--- src/rtl/serial_word_collector.sv ---
// serial_word_collector - MSB-first serial-to-word collector with framing check and 2-entry output buffer
module serial_word_collector #(
    parameter int WIDTH = 8
) (
    input  logic             clk,
    input  logic             rst,
    input  logic             SI,
    input  logic             si_vld,
    input  logic             si_last,
    output logic [WIDTH-1:0] PO,
    output logic             po_vld,
    input  logic             po_rdy,
    output logic             busy,
    output logic             frame_err,
    output logic             ovf,
    output logic             ovf_stky
);
    localparam int CW = (WIDTH > 2) ? $clog2(WIDTH) : 1;

    typedef enum logic [1:0] {
        EMPTY = 2'd0,
        ONE   = 2'd1,
        FULL  = 2'd2
    } buf_state_e;

    buf_state_e       state_q, state_d;
    // Only WIDTH-1 bits need storing: the final bit is taken straight from SI.
    logic [WIDTH-2:0] shreg_q, shreg_d;
    logic [CW-1:0]    bit_cnt_q, bit_cnt_d;
    logic [WIDTH-1:0] head_q, head_d;
    logic [WIDTH-1:0] tail_q, tail_d;
    logic             busy_q, busy_d;
    logic             frame_err_q, frame_err_d;
    logic             ovf_q, ovf_d;
    logic             ovf_stky_q, ovf_stky_d;

    logic             last_pos;
    logic             push;
    logic             pop;
    logic             drop;
    logic [WIDTH-1:0] word;

    assign last_pos = (bit_cnt_q == CW'(WIDTH - 1));
    assign push     = si_vld & last_pos;
    assign word     = {shreg_q, SI};
    assign pop      = (state_q != EMPTY) & po_rdy;

    always_ff @(posedge clk or negedge rst) begin
        if (!rst) begin
            state_q     <= EMPTY;
            shreg_q     <= '0;
            bit_cnt_q   <= '0;
            head_q      <= '0;
            tail_q      <= '0;
            busy_q      <= 1'b0;
            frame_err_q <= 1'b0;
            ovf_q       <= 1'b0;
            ovf_stky_q  <= 1'b0;
        end else begin
            state_q     <= state_d;
            shreg_q     <= shreg_d;
            bit_cnt_q   <= bit_cnt_d;
            head_q      <= head_d;
            tail_q      <= tail_d;
            busy_q      <= busy_d;
            frame_err_q <= frame_err_d;
            ovf_q       <= ovf_d;
            ovf_stky_q  <= ovf_stky_d;
        end
    end

    always_comb begin
        state_d = state_q;
        unique case (state_q)
            EMPTY:   if (push) state_d = ONE;
            ONE:     if (push && !pop) state_d = FULL;
                     else if (pop && !push) state_d = EMPTY;
            FULL:    if (pop && !push) state_d = ONE;
            default: state_d = EMPTY;
        endcase
    end

    always_comb begin
        shreg_d     = shreg_q;
        bit_cnt_d   = bit_cnt_q;
        head_d      = head_q;
        tail_d      = tail_q;
        drop        = 1'b0;
        frame_err_d = 1'b0;

        // An early si_last aborts the partial word; a missing one still delivers it.
        if (si_vld) begin
            frame_err_d = si_last ^ last_pos;
            if (si_last && !last_pos) begin
                shreg_d   = '0;
                bit_cnt_d = '0;
            end else begin
                shreg_d   = word[WIDTH-2:0];
                bit_cnt_d = last_pos ? '0 : bit_cnt_q + 1'b1;
            end
        end

        unique case (state_q)
            EMPTY: if (push) head_d = word;
            ONE: begin
                if (push && pop)  head_d = word;
                else if (push)    tail_d = word;
                else if (pop)     head_d = '0;
            end
            FULL: begin
                if (pop) begin
                    head_d = tail_q;
                    if (push) tail_d = word;
                end else if (push) begin
                    drop = 1'b1;
                end
            end
            default: head_d = '0;
        endcase

        busy_d     = (bit_cnt_d != '0);
        ovf_d      = drop;
        ovf_stky_d = ovf_stky_q | drop;
    end

    always_comb begin
        po_vld    = (state_q != EMPTY);
        PO        = head_q;
        busy      = busy_q;
        frame_err = frame_err_q;
        ovf       = ovf_q;
        ovf_stky  = ovf_stky_q;
    end

endmodule

--- config.mk ---
export PLATFORM = asap7
export DESIGN_NAME = serial_word_collector
export DESIGN_NICKNAME = d
export VERILOG_FILES = /design/src/rtl/serial_word_collector.sv
export SDC_FILE = /design/constraint.sdc
export NUM_CORES = 1
export LEC_CHECK = 0
export ABC_AREA = 1
export BUFFER_PORTS_ARGS = -buffer_cell BUFx2_ASAP7_75t_R
export CAP_MARGIN = 10
export CORE_MARGIN = 1
export CORE_UTILIZATION = 49
export CORNER = TC
export DETAILED_ROUTE_END_ITERATION = 6
export PLACE_DENSITY = 0.72
export SLEW_MARGIN = 20
export SYNTH_ARGS = -nofsm -noshare
export SYNTH_HDL_FRONTEND = slang
export SYNTH_SLANG_ARGS = --single-unit
export TNS_END_PERCENT = 1
--- constraint.sdc ---
# times in ps, capacitances in fF
create_clock -name clk -period 235 [get_ports clk]
set_input_delay 23.5 -clock clk [delete_from_list [all_inputs] [get_ports clk]]
set_output_delay 23.5 -clock clk [all_outputs]
set_load 2 [all_outputs]
# Yosys cells after proc, flatten, opt, wreduce, memory -nomap -nowiden

Cells that the tools add are included.

Input port bits: 6
Latch bits: 0
ROM bits: 0
Memory bits (writable): 0
Register bits after elaboration: 32
Memories kept: 0

Equal/unequal tests: 10
Mux-type cells: 23
Reduce and logical (&&, ||, !) cells: 14
Order comparisons: 0
Shift-type cells: 0
Div/mod/pow operators: 0
Add/sub/neg operators: 1
Bitwise logic cells: 4
$mul: 0

Operator list:

| operator              | count |
|---|---|
| $mux W8               | 8 |
| $pmux W8 S3           | 1 |
| $pmux W8 S2           | 1 |
| $mux W3               | 3 |
| $ne A3 B3 Y1 const B  | 3 |
| $mux W2               | 4 |
| $ne A2 B2 Y1 const B  | 4 |
| $mux W7               | 1 |
| $pmux W2 S3           | 1 |
| $reduce_and A3 Y1     | 2 |
| $logic_and A1 B1 Y1   | 4 |
| $mux W1               | 4 |
| $reduce_and A4 Y1     | 1 |
| $reduce_bool A2 Y1    | 2 |
| $add A3 B1 Y3 const B | 1 |
| $eq A3 B3 Y1 const B  | 1 |
| $logic_not A1 Y1      | 3 |
| $reduce_bool A3 Y1    | 1 |
| $and A1 B1 Y1         | 2 |
| $eq A2 B1 Y1 const B  | 1 |
| $eq A2 B2 Y1 const B  | 1 |
| $logic_not A2 Y1      | 1 |
| $or A1 B1 Y1          | 1 |
| $xor A1 B1 Y1         | 1 |

# Logic depth before layout (Yosys ltp)

Gate-level depths: netlist (run 1).

Word-level depth: 7
Gate-level depth with buffers: 8
Gate-level depth less buffers: 7

# Least setup slack after synthesis (run 1)

No wires, ideal clock.

Path type: register to register
From: register state_q[1]
To: register head_q[0], in the netlist PO[0]
Cell stages (with the launch flop): 9
Setup slack: -12.3 ps
Library setup time: 23.6 ps
Buffers on the path: 2
Clock period less this slack: 247.3 ps
Arrival: 223.7 ps
Cell sequence: DFFASRHQNx1 INVx4 NAND2x2 BUFx12f AOI21x1 BUFx12f INVx11 AOI21x1 AOI21x1

Longest elaborated chain between the ends: 5
Elaborated cells between the ends (all ways): 13
Classes of those cells: eq/ne: 6; mux: 2; bitwise: 1; reduce/logical: 4

RTL lines:

| element                                                                  | line | RTL |
|---|---|---|
| start: declaration                                                       | 26   | `buf_state_e state_q, state_d;` |
| start signal: assignment                                                 | 60   | `state_q <= state_d;` |
| $reduce_bool A2 Y1                                                       | 46   | `assign pop = (state_q != EMPTY) & po_rdy;` |
| $and A1 B1 Y1                                                            | 46   |  |
| $logic_and A1 B1 Y1                                                      | 106  | `if (push && pop) head_d = word;` |
| $ne A3 B3 Y1 (no source line) / $mux W8 (equally long branches)          | -    |  |
| $reduce_and A4 Y1 (no source line) / $pmux W8 S3 (equally long branches) | -    |  |
| end signal: assignment                                                   | 53   | `head_q <= '0;` |
| end signal: assignment                                                   | 63   | `head_q <= head_d;` |
| end: declaration                                                         | 30   | `logic [WIDTH-1:0] head_q, head_d;` |

Parallel ways exist; a longest one is shown, timed or not.
A chain may end at the register's enable or synchronous reset.

# Worst setup path after layout (run 1)

From: register state_q[0]
To: register head_q[2], in the netlist PO[2]

Same word-level chain as after synthesis.

==> results by group, run 1 <==
Final layout
  – Final core utilization: 62.2%
  – Final nets: roughly 280
  – FF/Latch Area: around 12 um2
  – Multi-input gate area: 14.3 um2
  – Commonest non-fill, non-tap cell in the layout: INVx1
  – Fillers: between 300 and 400
  – Fin area: 36.3 um2
  – Fraction of layout cells with a size suffix above 1: 25.3%
  – Commonest non-fill, non-tap cells in the layout: INVx1 (35), DFFASRHQNx1 (32), TIEHIx1 (32), AOI21x1 (28), NAND2x1 (27)
  – Final non-filler cell total: 333
  – Antenna cells: 0
  – Area delta synth->final: 22.8%

STA
  – Hold Slack: 3.46 ps
  – RSZ-0062 raised after global routing: no
  – Worst clock skew: 4.66 ps
  – Max_slew headroom: 54.8%
  – Slew @ Worst Pin: roughly 140 ps
  – Setup tns final: 0 ps
  – Final hold violation count: 0
  – Final setup viols: 0
  – Tmin final: roughly 230 ps
  – Final worst-path cycle share: approximately 96%
  – Slew Limit Fails: 0
  – F_max: about 4400 MHz

Drt
  – Post-route ant nets: 0
  – Vias: between 1500 and 2000
  – DR WL/cell: roughly 1.3 um
  – Detailed-route vias per instance: 5.37
  – # DRC: 0
  – DR iter-0 viols: 23
  – Final wirelength: 427 um
  – Router iterations before antenna repair: 2

Worst setup path
  – CP Cell Sequence: BUFx6f, INVx5, NAND2x2, AOI21x1, BUFx3, NOR3x1, AOI21x1
  – Crit Path Category: flip-flop to flip-flop
  – Delay-heaviest family, CP: buffers and inverters
  – FF-to-FF setup slack: 9 ps
  – Maximum fanout along the worst path: 8
  – Critical Path AT: approximately 260 ps
  – R2r worst-path depth: 7
  – CP startpoint: state_q[0]
  – CP startpoint kind: flip-flop
  – Crit path largest cell delay: 64 ps
  – WP buf/inv: 3
  – FF-to-FF End: PO[2]
  – Crit path capture type: flip-flop
  – CP endpoint: PO[2]
  – Worst reg2reg path startpoint: state_q[0]
  – Critical Path RT: ~270 ps
  – CP Depth: 7
  – CP most frequent cell: AOI21x1
  – Slowest cell on the critical path: DFFASRHQNx1

Synthesis
  – Syn Inst Count: just over 200
  – Netlist cell types: 24
  – XOR/XNOR share of the synthesized area: 0%
  – Simple-Gate Fraction of Synth Area: about a third
  – Compound-gate portion of the synthesized area: ~16%
  – YS warnings: 1
  – Sequential area share after synthesis: about 41%
  – #FFs+latches synth: 32
  – Adder-cell share of the synthesized area: 0%
  – Cell area after synthesis: just under 30 um2
  – Syn_area_per_cell: 0.146 um2
  – Largest family of logic cells by synthesized area: simple AND/OR/NAND/NOR gates

Floorplan
  – Die outline width: ~9.8 um
  – Initial core utilization: around half
  – Die Ht: around 9.8 um
  – Core Area: about 58 um2
  – I/O pins: 19
  – Rows: 28
  – Die area: around 95 um2

Power and ir drop
  – Static Leak: 24.3 nW
  – Pwr/cell area: 19100 nW/um2
  – Peak supply drop: ~4600 uV

Global routing
  – First-pass GRT wire length: 719 um
  – Grt ovf: 0
  – Gr usage total: between 5 and 6%
  – Via count of the first global-routing pass: between 1500 and 2000
  – Largest net degree at the start of global routing: 33

CTS
  – Clock sinks: 32
  – CTS clk-pin slew, worst paths: approximately 30 ps
  – Longest Clk Path Bufs: 2
  – Total CTS buffers: 5
  – Worst-Skew Late Latency: approximately 51 ps
  – H-tree depth: 2
  – Root Buffer: BUFx2
  – TritonCTS clock tree: done

Min path
  – Hold depth: 3
  – Worst hold-check path type: primary input to flip-flop

Placed design
  – Port buffer count: 18
  – Placed cell areas: 34.5 um2
  – Hpwl dp: around 340 um
  – Dpl cells: 317
  – Placer congestion estimate: roughly 0.52

Status
  – Outcome: finished, final reports clean

Flow run
  – Max-cap viol count: 0
tightest hold or removal path, delay by kind of cell:
family	cells	cell delay (ps)
AO/OA/AOI/OAI	1	23
buffers and inverters	1	16
AND/OR/NAND/NOR	1	10
metal layers:
layer | GRT usage (%) | vias to the layer above | wire length, um
M7 | 0 | - | 0
M6 | 0 | 0 | 0
M5 | 1.85 | 0 | 12
M4 | 2.49 | 12 | 30
M3 | 11.4 | 57 | 210
M2 | 13.1 | 976 | 173
M1 | - | 742 | -
registers in the layout (all words and copies together) (netlist names):
| signal | flops |
|---|---|
| shreg_q | 7 |
| ovf | 1 |
| tail_q | 8 |
| state_q | 2 |
| frame_err | 1 |
| busy | 1 |
| bit_cnt_q | 3 |
| PO | 8 |
| ovf_stky | 1 |
worst min path at each step:
stage	start	end	slack, ps
6_report	si_last	frame_err	3
3_3_place_gp	rst	busy	53
4_1_cts	si_last	frame_err	2
5_1_grt	si_last	frame_err	0.07
3_5_place_dp	rst	busy	54
2_1_floorplan	rst	PO[0]	2
kinds of logic (layout without fill, tap and decap cells):
group                  count (synthesis)  in the layout
AOI/OAI and AO/OA                     39             39
buffers and inverters                 48             91
DFF                                   32             32
other                                  1             32
and+or+nand+nor                       82             83
synth_stat cells:
master       instances  area [um2]
BUFx2                2       0.146
NOR2x2               2       0.292
NOR2x1              21        1.84
AOI21x1             28        3.27
OA21x2               1       0.102
NAND2x1             26        2.27
INVx5                2       0.204
BUFx6f               1       0.146
TIEHIx1              1      0.0437
BUFx12f              3       0.787
INVx4                1      0.0875
BUFx3                1      0.0875
OAI21x1              1       0.117
AND2x2               3       0.262
AO21x1               1      0.0875
INVx11               1       0.190
NAND3x2              1       0.292
NAND3x1              4       0.642
NAND2x2              6       0.875
NOR3x1              17        2.73
DFFASRHQNx1         32        12.1
INVx1               37        1.62
AND3x1               2       0.175
OAI22x1              8        1.17
cell type report:
| cell class | instances | share of cell area, % |
|---|---|---|
| clock buffer | 8 | 2.61 |
| timing repair buffer | 42 | 10.3 |
| tap | 56 | 4.50 |
| multi-input combinational | 122 | 39.5 |
| tie | 32 | 3.86 |
| sequential | 32 | 33.4 |
| inverter | 41 | 5.86 |
report_power, final:
group | leakage [nW] | internal, mW | switching, mW | total (mW)
clock | 1.19 | 0.0712 | 0.0555 | 0.127
sequential | 5.10 | 0.184 | 0.0196 | 0.204
combinational | 18.0 | 0.133 | 0.229 | 0.362
through the flow:
step / setup slack (ps) / total power, mW
finish: 8.99 / 0.693
global route: 1.19 / 0.721
CTS: 2.83 / 0.690
detailed placement: 3.29 / 0.565
global placement: 8.32 / 0.562
floorplan: -12.3 / 0.499
timing repair:
item                                    CTS  global route
endpoints found under the hold margin    35             0
endpoints found under the setup margin    0            15
gates resized for setup                   0             3
hold buffers                              2             0
setup buffers                             0             5
Power figures use the tool's default switching activity.
==> run 2: changes to the inputs <==
- CTS_CLUSTER_DIAMETER: not set -> 20
- MAX_ROUTING_LAYER: not set -> M5
- SETUP_SLACK_MARGIN: not set -> 30.0
==> results by group, run 2 (synthesis results as in run 1) <==
Worst setup path
  – Maximum fanout along the worst path: 5 (-3)
  – Worst reg2reg path startpoint: state_q[0]
  – FF-to-FF setup slack: 10 ps (about the same)
  – CP startpoint kind: flip-flop
  – Critical Path AT: 259 ps (-2 ps)
  – Crit path capture type: flip-flop
  – R2r worst-path depth: 7 (unchanged)
  – Crit Path Category: flip-flop to flip-flop
  – FF-to-FF End: tail_q[4]
  – Critical Path RT: 269 ps (about the same)

CTS
  – Total CTS buffers: 5 (unchanged)
  – H-tree depth: 2 (unchanged)
  – CTS clk-pin slew, worst paths: 32 ps (+2 ps)
  – Root Buffer: BUFx2
  – TritonCTS clock tree: done
  – Clock sinks: 32 (unchanged)
  – Longest Clk Path Bufs: 2 (unchanged)
  – Worst-Skew Late Latency: 52 ps (about the same)

Power and ir drop
  – Switching part of the total: 45.2% (+1.3 points)
  – Clock power frac: 15.9% (-2.4 points)
  – Power Total: 0.678 mW (-2.1%)
  – Comb pwr share: 54.2% (+1.9 points)
  – Power Internal: 0.372 mW (-4.3%)
  – Static Leak: 23.5 nW (-3.1%)
  – NetSw: 0.307 mW (+0.75%)
  – Peak supply drop: 5380 uV (+16%)
  – Reg power frac: 30.0% (+0.6 points)
  – Pwr/cell area: 18800 nW/um2 (-1.4%)

Global routing
  – Via count of the first global-routing pass: 1747 (+5.6%)
  – Gr usage total: 8.00% (+2.1 points)
  – Largest net degree at the start of global routing: 33 (unchanged)
  – First-pass GRT wire length: 759 um (+5.6%)
  – Grt ovf: 0 (unchanged)

STA
  – Worst clock skew: 4.47 ps (-0.198 ps)
  – Final setup viols: 0 (unchanged)
  – F_max: 4440 MHz (+0.41%)
  – Final hold violation count: 0 (unchanged)
  – Slew @ Worst Pin: 139 ps (-5.31 ps)
  – Final worst-path cycle share: 95.8% (-0.39 points)
  – Tmin final: 225 ps (-0.924 ps)
  – RSZ-0062 raised after global routing: yes
  – Slew Limit Fails: 0 (unchanged)
  – Max_slew headroom: 56.5% (+1.7 points)

Min path
  – Critical hold path startpoint: si_vld
  – Hold endpoint: frame_err
  – Hold depth: 2 (-1)
  – Worst hold-check path type: primary input to flip-flop

Placed design
  – Placer congestion estimate: 0.517 (-1.2%)
  – Port buffer count: 18 (unchanged)
  – Placed cell areas: 34.5 um2 (unchanged)
  – Hpwl dp: 339 um (+0.68%)

Final layout
  – Fin area: 36.1 um2 (-0.68%)
  – Fraction of layout cells with a size suffix above 1: 24.6% (-0.63 points)
  – Final nets: 281 (-0.35%)
  – Antenna cells: 0 (unchanged)
  – Final core utilization: 61.8% (-0.42 points)
  – Multi-input gate area: 14.3 um2 (unchanged)
  – Commonest non-fill, non-tap cells in the layout: INVx1 (36), DFFASRHQNx1 (32), TIEHIx1 (32), AOI21x1 (28), NAND2x1 (27)
  – FF/Latch Area: 12.1 um2 (unchanged)
  – Fillers: 338 (+1.8%)
  – Commonest non-fill, non-tap cell in the layout: INVx1
  – Area delta synth->final: 22.0%

Drt
  – Vias: 1774 (-0.73%)
  – # DRC: 0 (unchanged)
  – DR WL/cell: 1.28 um (about the same)
  – Detailed-route vias per instance: 5.34 (-0.43%)
  – Final wirelength: 426 um (-0.23%)
  – Router iterations before antenna repair: 3 (+1)
  – Post-route ant nets: 0 (unchanged)
  – DR iter-0 viols: 19 (-17%)

Floorplan
  – Die area: 95.4 um2 (unchanged)
  – Die outline width: 9.77 um (unchanged)
  – Die Ht: 9.77 um (unchanged)
  – Initial core utilization: 50.6% (unchanged)
  – I/O pins: 19 (unchanged)
  – Rows: 28 (unchanged)
  – Core Area: 58.4 um2 (unchanged)

Flow run
  – Max-cap viol count: 0 (unchanged)

Status
  – Outcome: finished, final reports clean
run 2: worst max path at each step:
| stage | startpoint | end | slack [ps] | cells past startpoint |
|---|---|---|---|---|
| final | state_q[0] | tail_q[4] | 10 | 7 |
| after global routing | state_q[0] | tail_q[4] | 1 | 8 |
| after CTS | state_q[0] | tail_q[4] | 10 | 7 |
| after detailed placement | state_q[1] | tail_q[4] | 6 | 8 |
| after global placement | bit_cnt_q[0] | state_q[0] | 8 | 6 |
| after floorplan | state_q[1] | PO[0] | -12 | 8 |
run 2: layer usage:
metal	vias up	share of wire [%]	GRT usage (%)	wire [um]
M7	-	0	-	0
M6	0	0	-	0
M5	0	2.6	1.98	11
M4	13	6.3	2.19	27
M3	56	50	12.4	214
M2	965	41	13.4	173
M1	740	-	-	-
run 2: what timing repair did:
item / 4_1_cts / 5_1_grt
cloned: 1 / 0
pin swaps: 1 / 0
hold endpoints to repair: 35 / 1
resized for setup: 3 / 0
hold buffers: 2 / 1
setup buffers: 3 / 0
endpoints found under the setup margin: 22 / 22
run 2: cell type report:
cell class,count,share of cell area [%]
well taps,56,4.53
multi-input cells,122,39.7
clock buffers,7,1.98
flip-flops and latches,32,33.6
inverters,41,5.86
clock inverters,1,0.202
repair buffers,41,10.1
tie cells,32,3.88
run 2: power by group through the flow:
stage / clock network, mW / logic, mW / registers [mW]
3_3_place_gp: 0 / 0.354 / 0.208
5_1_grt: 0.114 / 0.389 / 0.205
2_1_floorplan: 0 / 0.290 / 0.209
4_1_cts: 0.109 / 0.371 / 0.204
6_report: 0.108 / 0.367 / 0.203
3_5_place_dp: 0 / 0.357 / 0.209
run 2: metrics by stage:
| step | TNS, ps | instances | setup slack [ps] | hold WS, ps |
|---|---|---|---|---|
| finish | 0 | 332 | 9.91 | 3.92 |
| global route | 0 | 332 | 1.37 | 1.52 |
| CTS | 0 | 331 | 10.1 | 0.0696 |
| detailed placement | 0 | 317 | 6.14 | 53.4 |
| global placement | 0 | 317 | 8.41 | 52.6 |
| floorplan | -165 | 233 | -12.3 | 2.34 |
run 2: worst max-delay path, cell delays in order, from the launching register on:
cell and delay (ps):
DFFASRHQNx1 64, BUFx6f 25, INVx5 11, NAND2x2 17, NAND2x2 15, NAND2x1 33, NOR3x1 28, NOR2x1 13
==> run 3: changes to the inputs <==
- CORE_UTILIZATION: 49 -> 40
- MAX_ROUTING_LAYER: M5 -> not set
- PLACE_DENSITY: 0.72 -> not set
==> results by group, run 3 (synthesis results as in run 1) <==
STA
  – Slew Limit Fails: 0 (unchanged)
  – Hold Slack: 5.26 ps (+1.35 ps)
  – Final hold violation count: 0 (unchanged)
  – Slew @ Worst Pin: 143 ps (+3.49 ps)
  – Worst clock skew: 4.13 ps (-0.339 ps)
  – F_max: 4450 MHz (+0.21%)
  – Tmin final: 225 ps (-0.465 ps)
  – Max_slew headroom: 55.4% (-1.1 points)
  – Final worst-path cycle share: 95.6% (-0.20 points)
  – Setup tns final: 0 ps (unchanged)
  – Final setup viols: 0 (unchanged)
  – RSZ-0062 raised after global routing: yes

Floorplan
  – Die Ht: 10.6 um (+8.5%)
  – Initial core utilization: 41.4% (-9.2 points)
  – I/O pins: 19 (unchanged)
  – Rows: 31 (+11%)
  – Core Area: 71.4 um2 (+22%)
  – Die outline width: 10.6 um (+8.5%)
  – Die area: 112 um2 (+18%)

Global routing
  – First-pass GRT wire length: 800 um (+5.4%)
  – Via count of the first global-routing pass: 1751 (+0.23%)
  – Grt ovf: 0 (unchanged)
  – Largest net degree at the start of global routing: 33 (unchanged)
  – Gr usage total: 5.54% (-2.5 points)

Power and ir drop
  – Power Total: 0.699 mW (+3.1%)
  – Static Leak: 24.7 nW (+4.8%)
  – Peak supply drop: 4160 uV (-23%)
  – Pwr/cell area: 19000 nW/um2 (+0.78%)

Worst setup path
  – CP endpoint: tail_q[1]
  – CP startpoint: state_q[0]
  – Critical Path RT: 269 ps (about the same)
  – CP Depth: 8 (+1)
  – Crit Path Category: flip-flop to flip-flop
  – Crit path capture type: flip-flop
  – CP startpoint kind: flip-flop
  – Worst reg2reg path startpoint: state_q[0]
  – R2r worst-path depth: 8 (+1)
  – WP buf/inv: 3 (+1)
  – Slowest cell on the critical path: DFFASRHQNx1
  – Maximum fanout along the worst path: 8 (+3)
  – CP most frequent cell: NAND2x2
  – FF-to-FF End: tail_q[1]
  – Critical Path AT: 259 ps (about the same)
  – FF-to-FF setup slack: 10 ps (about the same)
  – CP Cell Sequence: BUFx6f, INVx5, NAND2x2, NAND2x2, NAND2x2, INVx5, AOI21x1, NOR2x1
  – Crit path largest cell delay: 65 ps (about the same)
  – Delay-heaviest family, CP: simple AND/OR/NAND/NOR gates

Status
  – Outcome: finished, final reports clean

Flow run
  – Max-cap viol count: 0 (unchanged)

CTS
  – CTS clk-pin slew, worst paths: 33 ps (about the same)
  – Worst-Skew Late Latency: 52 ps (about the same)
  – H-tree depth: 2 (unchanged)
  – Root Buffer: BUFx2
  – Clock sinks: 32 (unchanged)
  – Longest Clk Path Bufs: 2 (unchanged)
  – Total CTS buffers: 5 (unchanged)
  – TritonCTS clock tree: done

Final layout
  – Fraction of layout cells with a size suffix above 1: 26.6% (+2.0 points)
  – Antenna cells: 0 (unchanged)
  – Area delta synth->final: 24.8%
  – Commonest non-fill, non-tap cell in the layout: INVx1
  – Commonest non-fill, non-tap cells in the layout: INVx1 (35), DFFASRHQNx1 (32), TIEHIx1 (32), AOI21x1 (28), NAND2x1 (27)
  – Final core utilization: 51.6% (-10 points)
  – Final nets: 287 (+2.1%)

Drt
  – Final wirelength: 438 um (+2.8%)
  – # DRC: 0 (unchanged)
  – DR iter-0 viols: 22 (+3)
  – Vias: 1809 (+2.0%)
  – Router iterations before antenna repair: 2 (-1)
  – DR WL/cell: 1.27 um (-0.77%)
  – Post-route ant nets: 0 (unchanged)
  – Detailed-route vias per instance: 5.26 (-1.6%)

Placed design
  – Port buffer count: 18 (unchanged)
  – Placer congestion estimate: 0.530 (+2.5%)
  – Hpwl dp: 354 um (+4.4%)

Min path
  – Worst hold-check path type: primary input to flip-flop
  – Critical hold path startpoint: si_vld
[run 3: final cells by class]
cell class / instances / area [um2]
multi-input combinational: 122 / 14.3
timing repair buffer: 47 / 4.34
inverter: 41 / 2.13
clock inverter: 2 / 0.160
fill: 406 / 34.5
tap: 62 / 1.81
tie: 32 / 1.40
clock buffer: 6 / 0.569
sequential: 32 / 12.1
[run 3: worst register-to-register path, delay by kind of cell, from the launching register on]
| family | cells | stage delay, ps |
|---|---|---|
| compound gates | 1 | 14 |
| buf+inv | 3 | 61 |
| flops | 1 | 65 |
| simple gates | 4 | 68 |
[run 3: repair_timing]
| action | CTS | global route |
|---|---|---|
| setup buffers | 7 | 0 |
| hold buffers | 2 | 1 |
| setup endpoints to repair | 21 | 21 |
| resized for setup | 5 | 0 |
| pin swaps | 4 | 0 |
| hold endpoints to repair | 35 | 1 |
| cloned | 1 | 0 |
[run 3: how the worst min path moves through the flow]
stage	to	slack [ps]	cells past startpoint
after floorplan	PO[0]	2	0
after global placement	busy	53	1
after detailed placement	busy	53	1
after CTS	frame_err	0.6	3
after global routing	frame_err	2	2
final	frame_err	5	2
[run 3: layer usage]
layer	track usage, %	routed length, um
M7	0	0
M4	2.10	28
M3	11.2	218
M6	0	0
M5	1.70	13
M2	12.1	177
[run 3: report_power, final]
group / leakage (nW) / internal [mW] / switching [mW]
clock network: 0.827 / 0.0432 / 0.0595
registers: 5.10 / 0.184 / 0.0187
logic: 18.7 / 0.157 / 0.236
total: 24.7 / 0.384 / 0.315
[run 3: stage by stage]
stage	cell area, um2	setup slack [ps]	instances
6_report	36.9	10.4	344
5_1_grt	36.9	1.31	344
4_1_cts	36.8	10.8	343
3_5_place_dp	34.9	5.48	325
3_3_place_gp	34.9	7.78	325
2_1_floorplan	30.9	-12.3	233
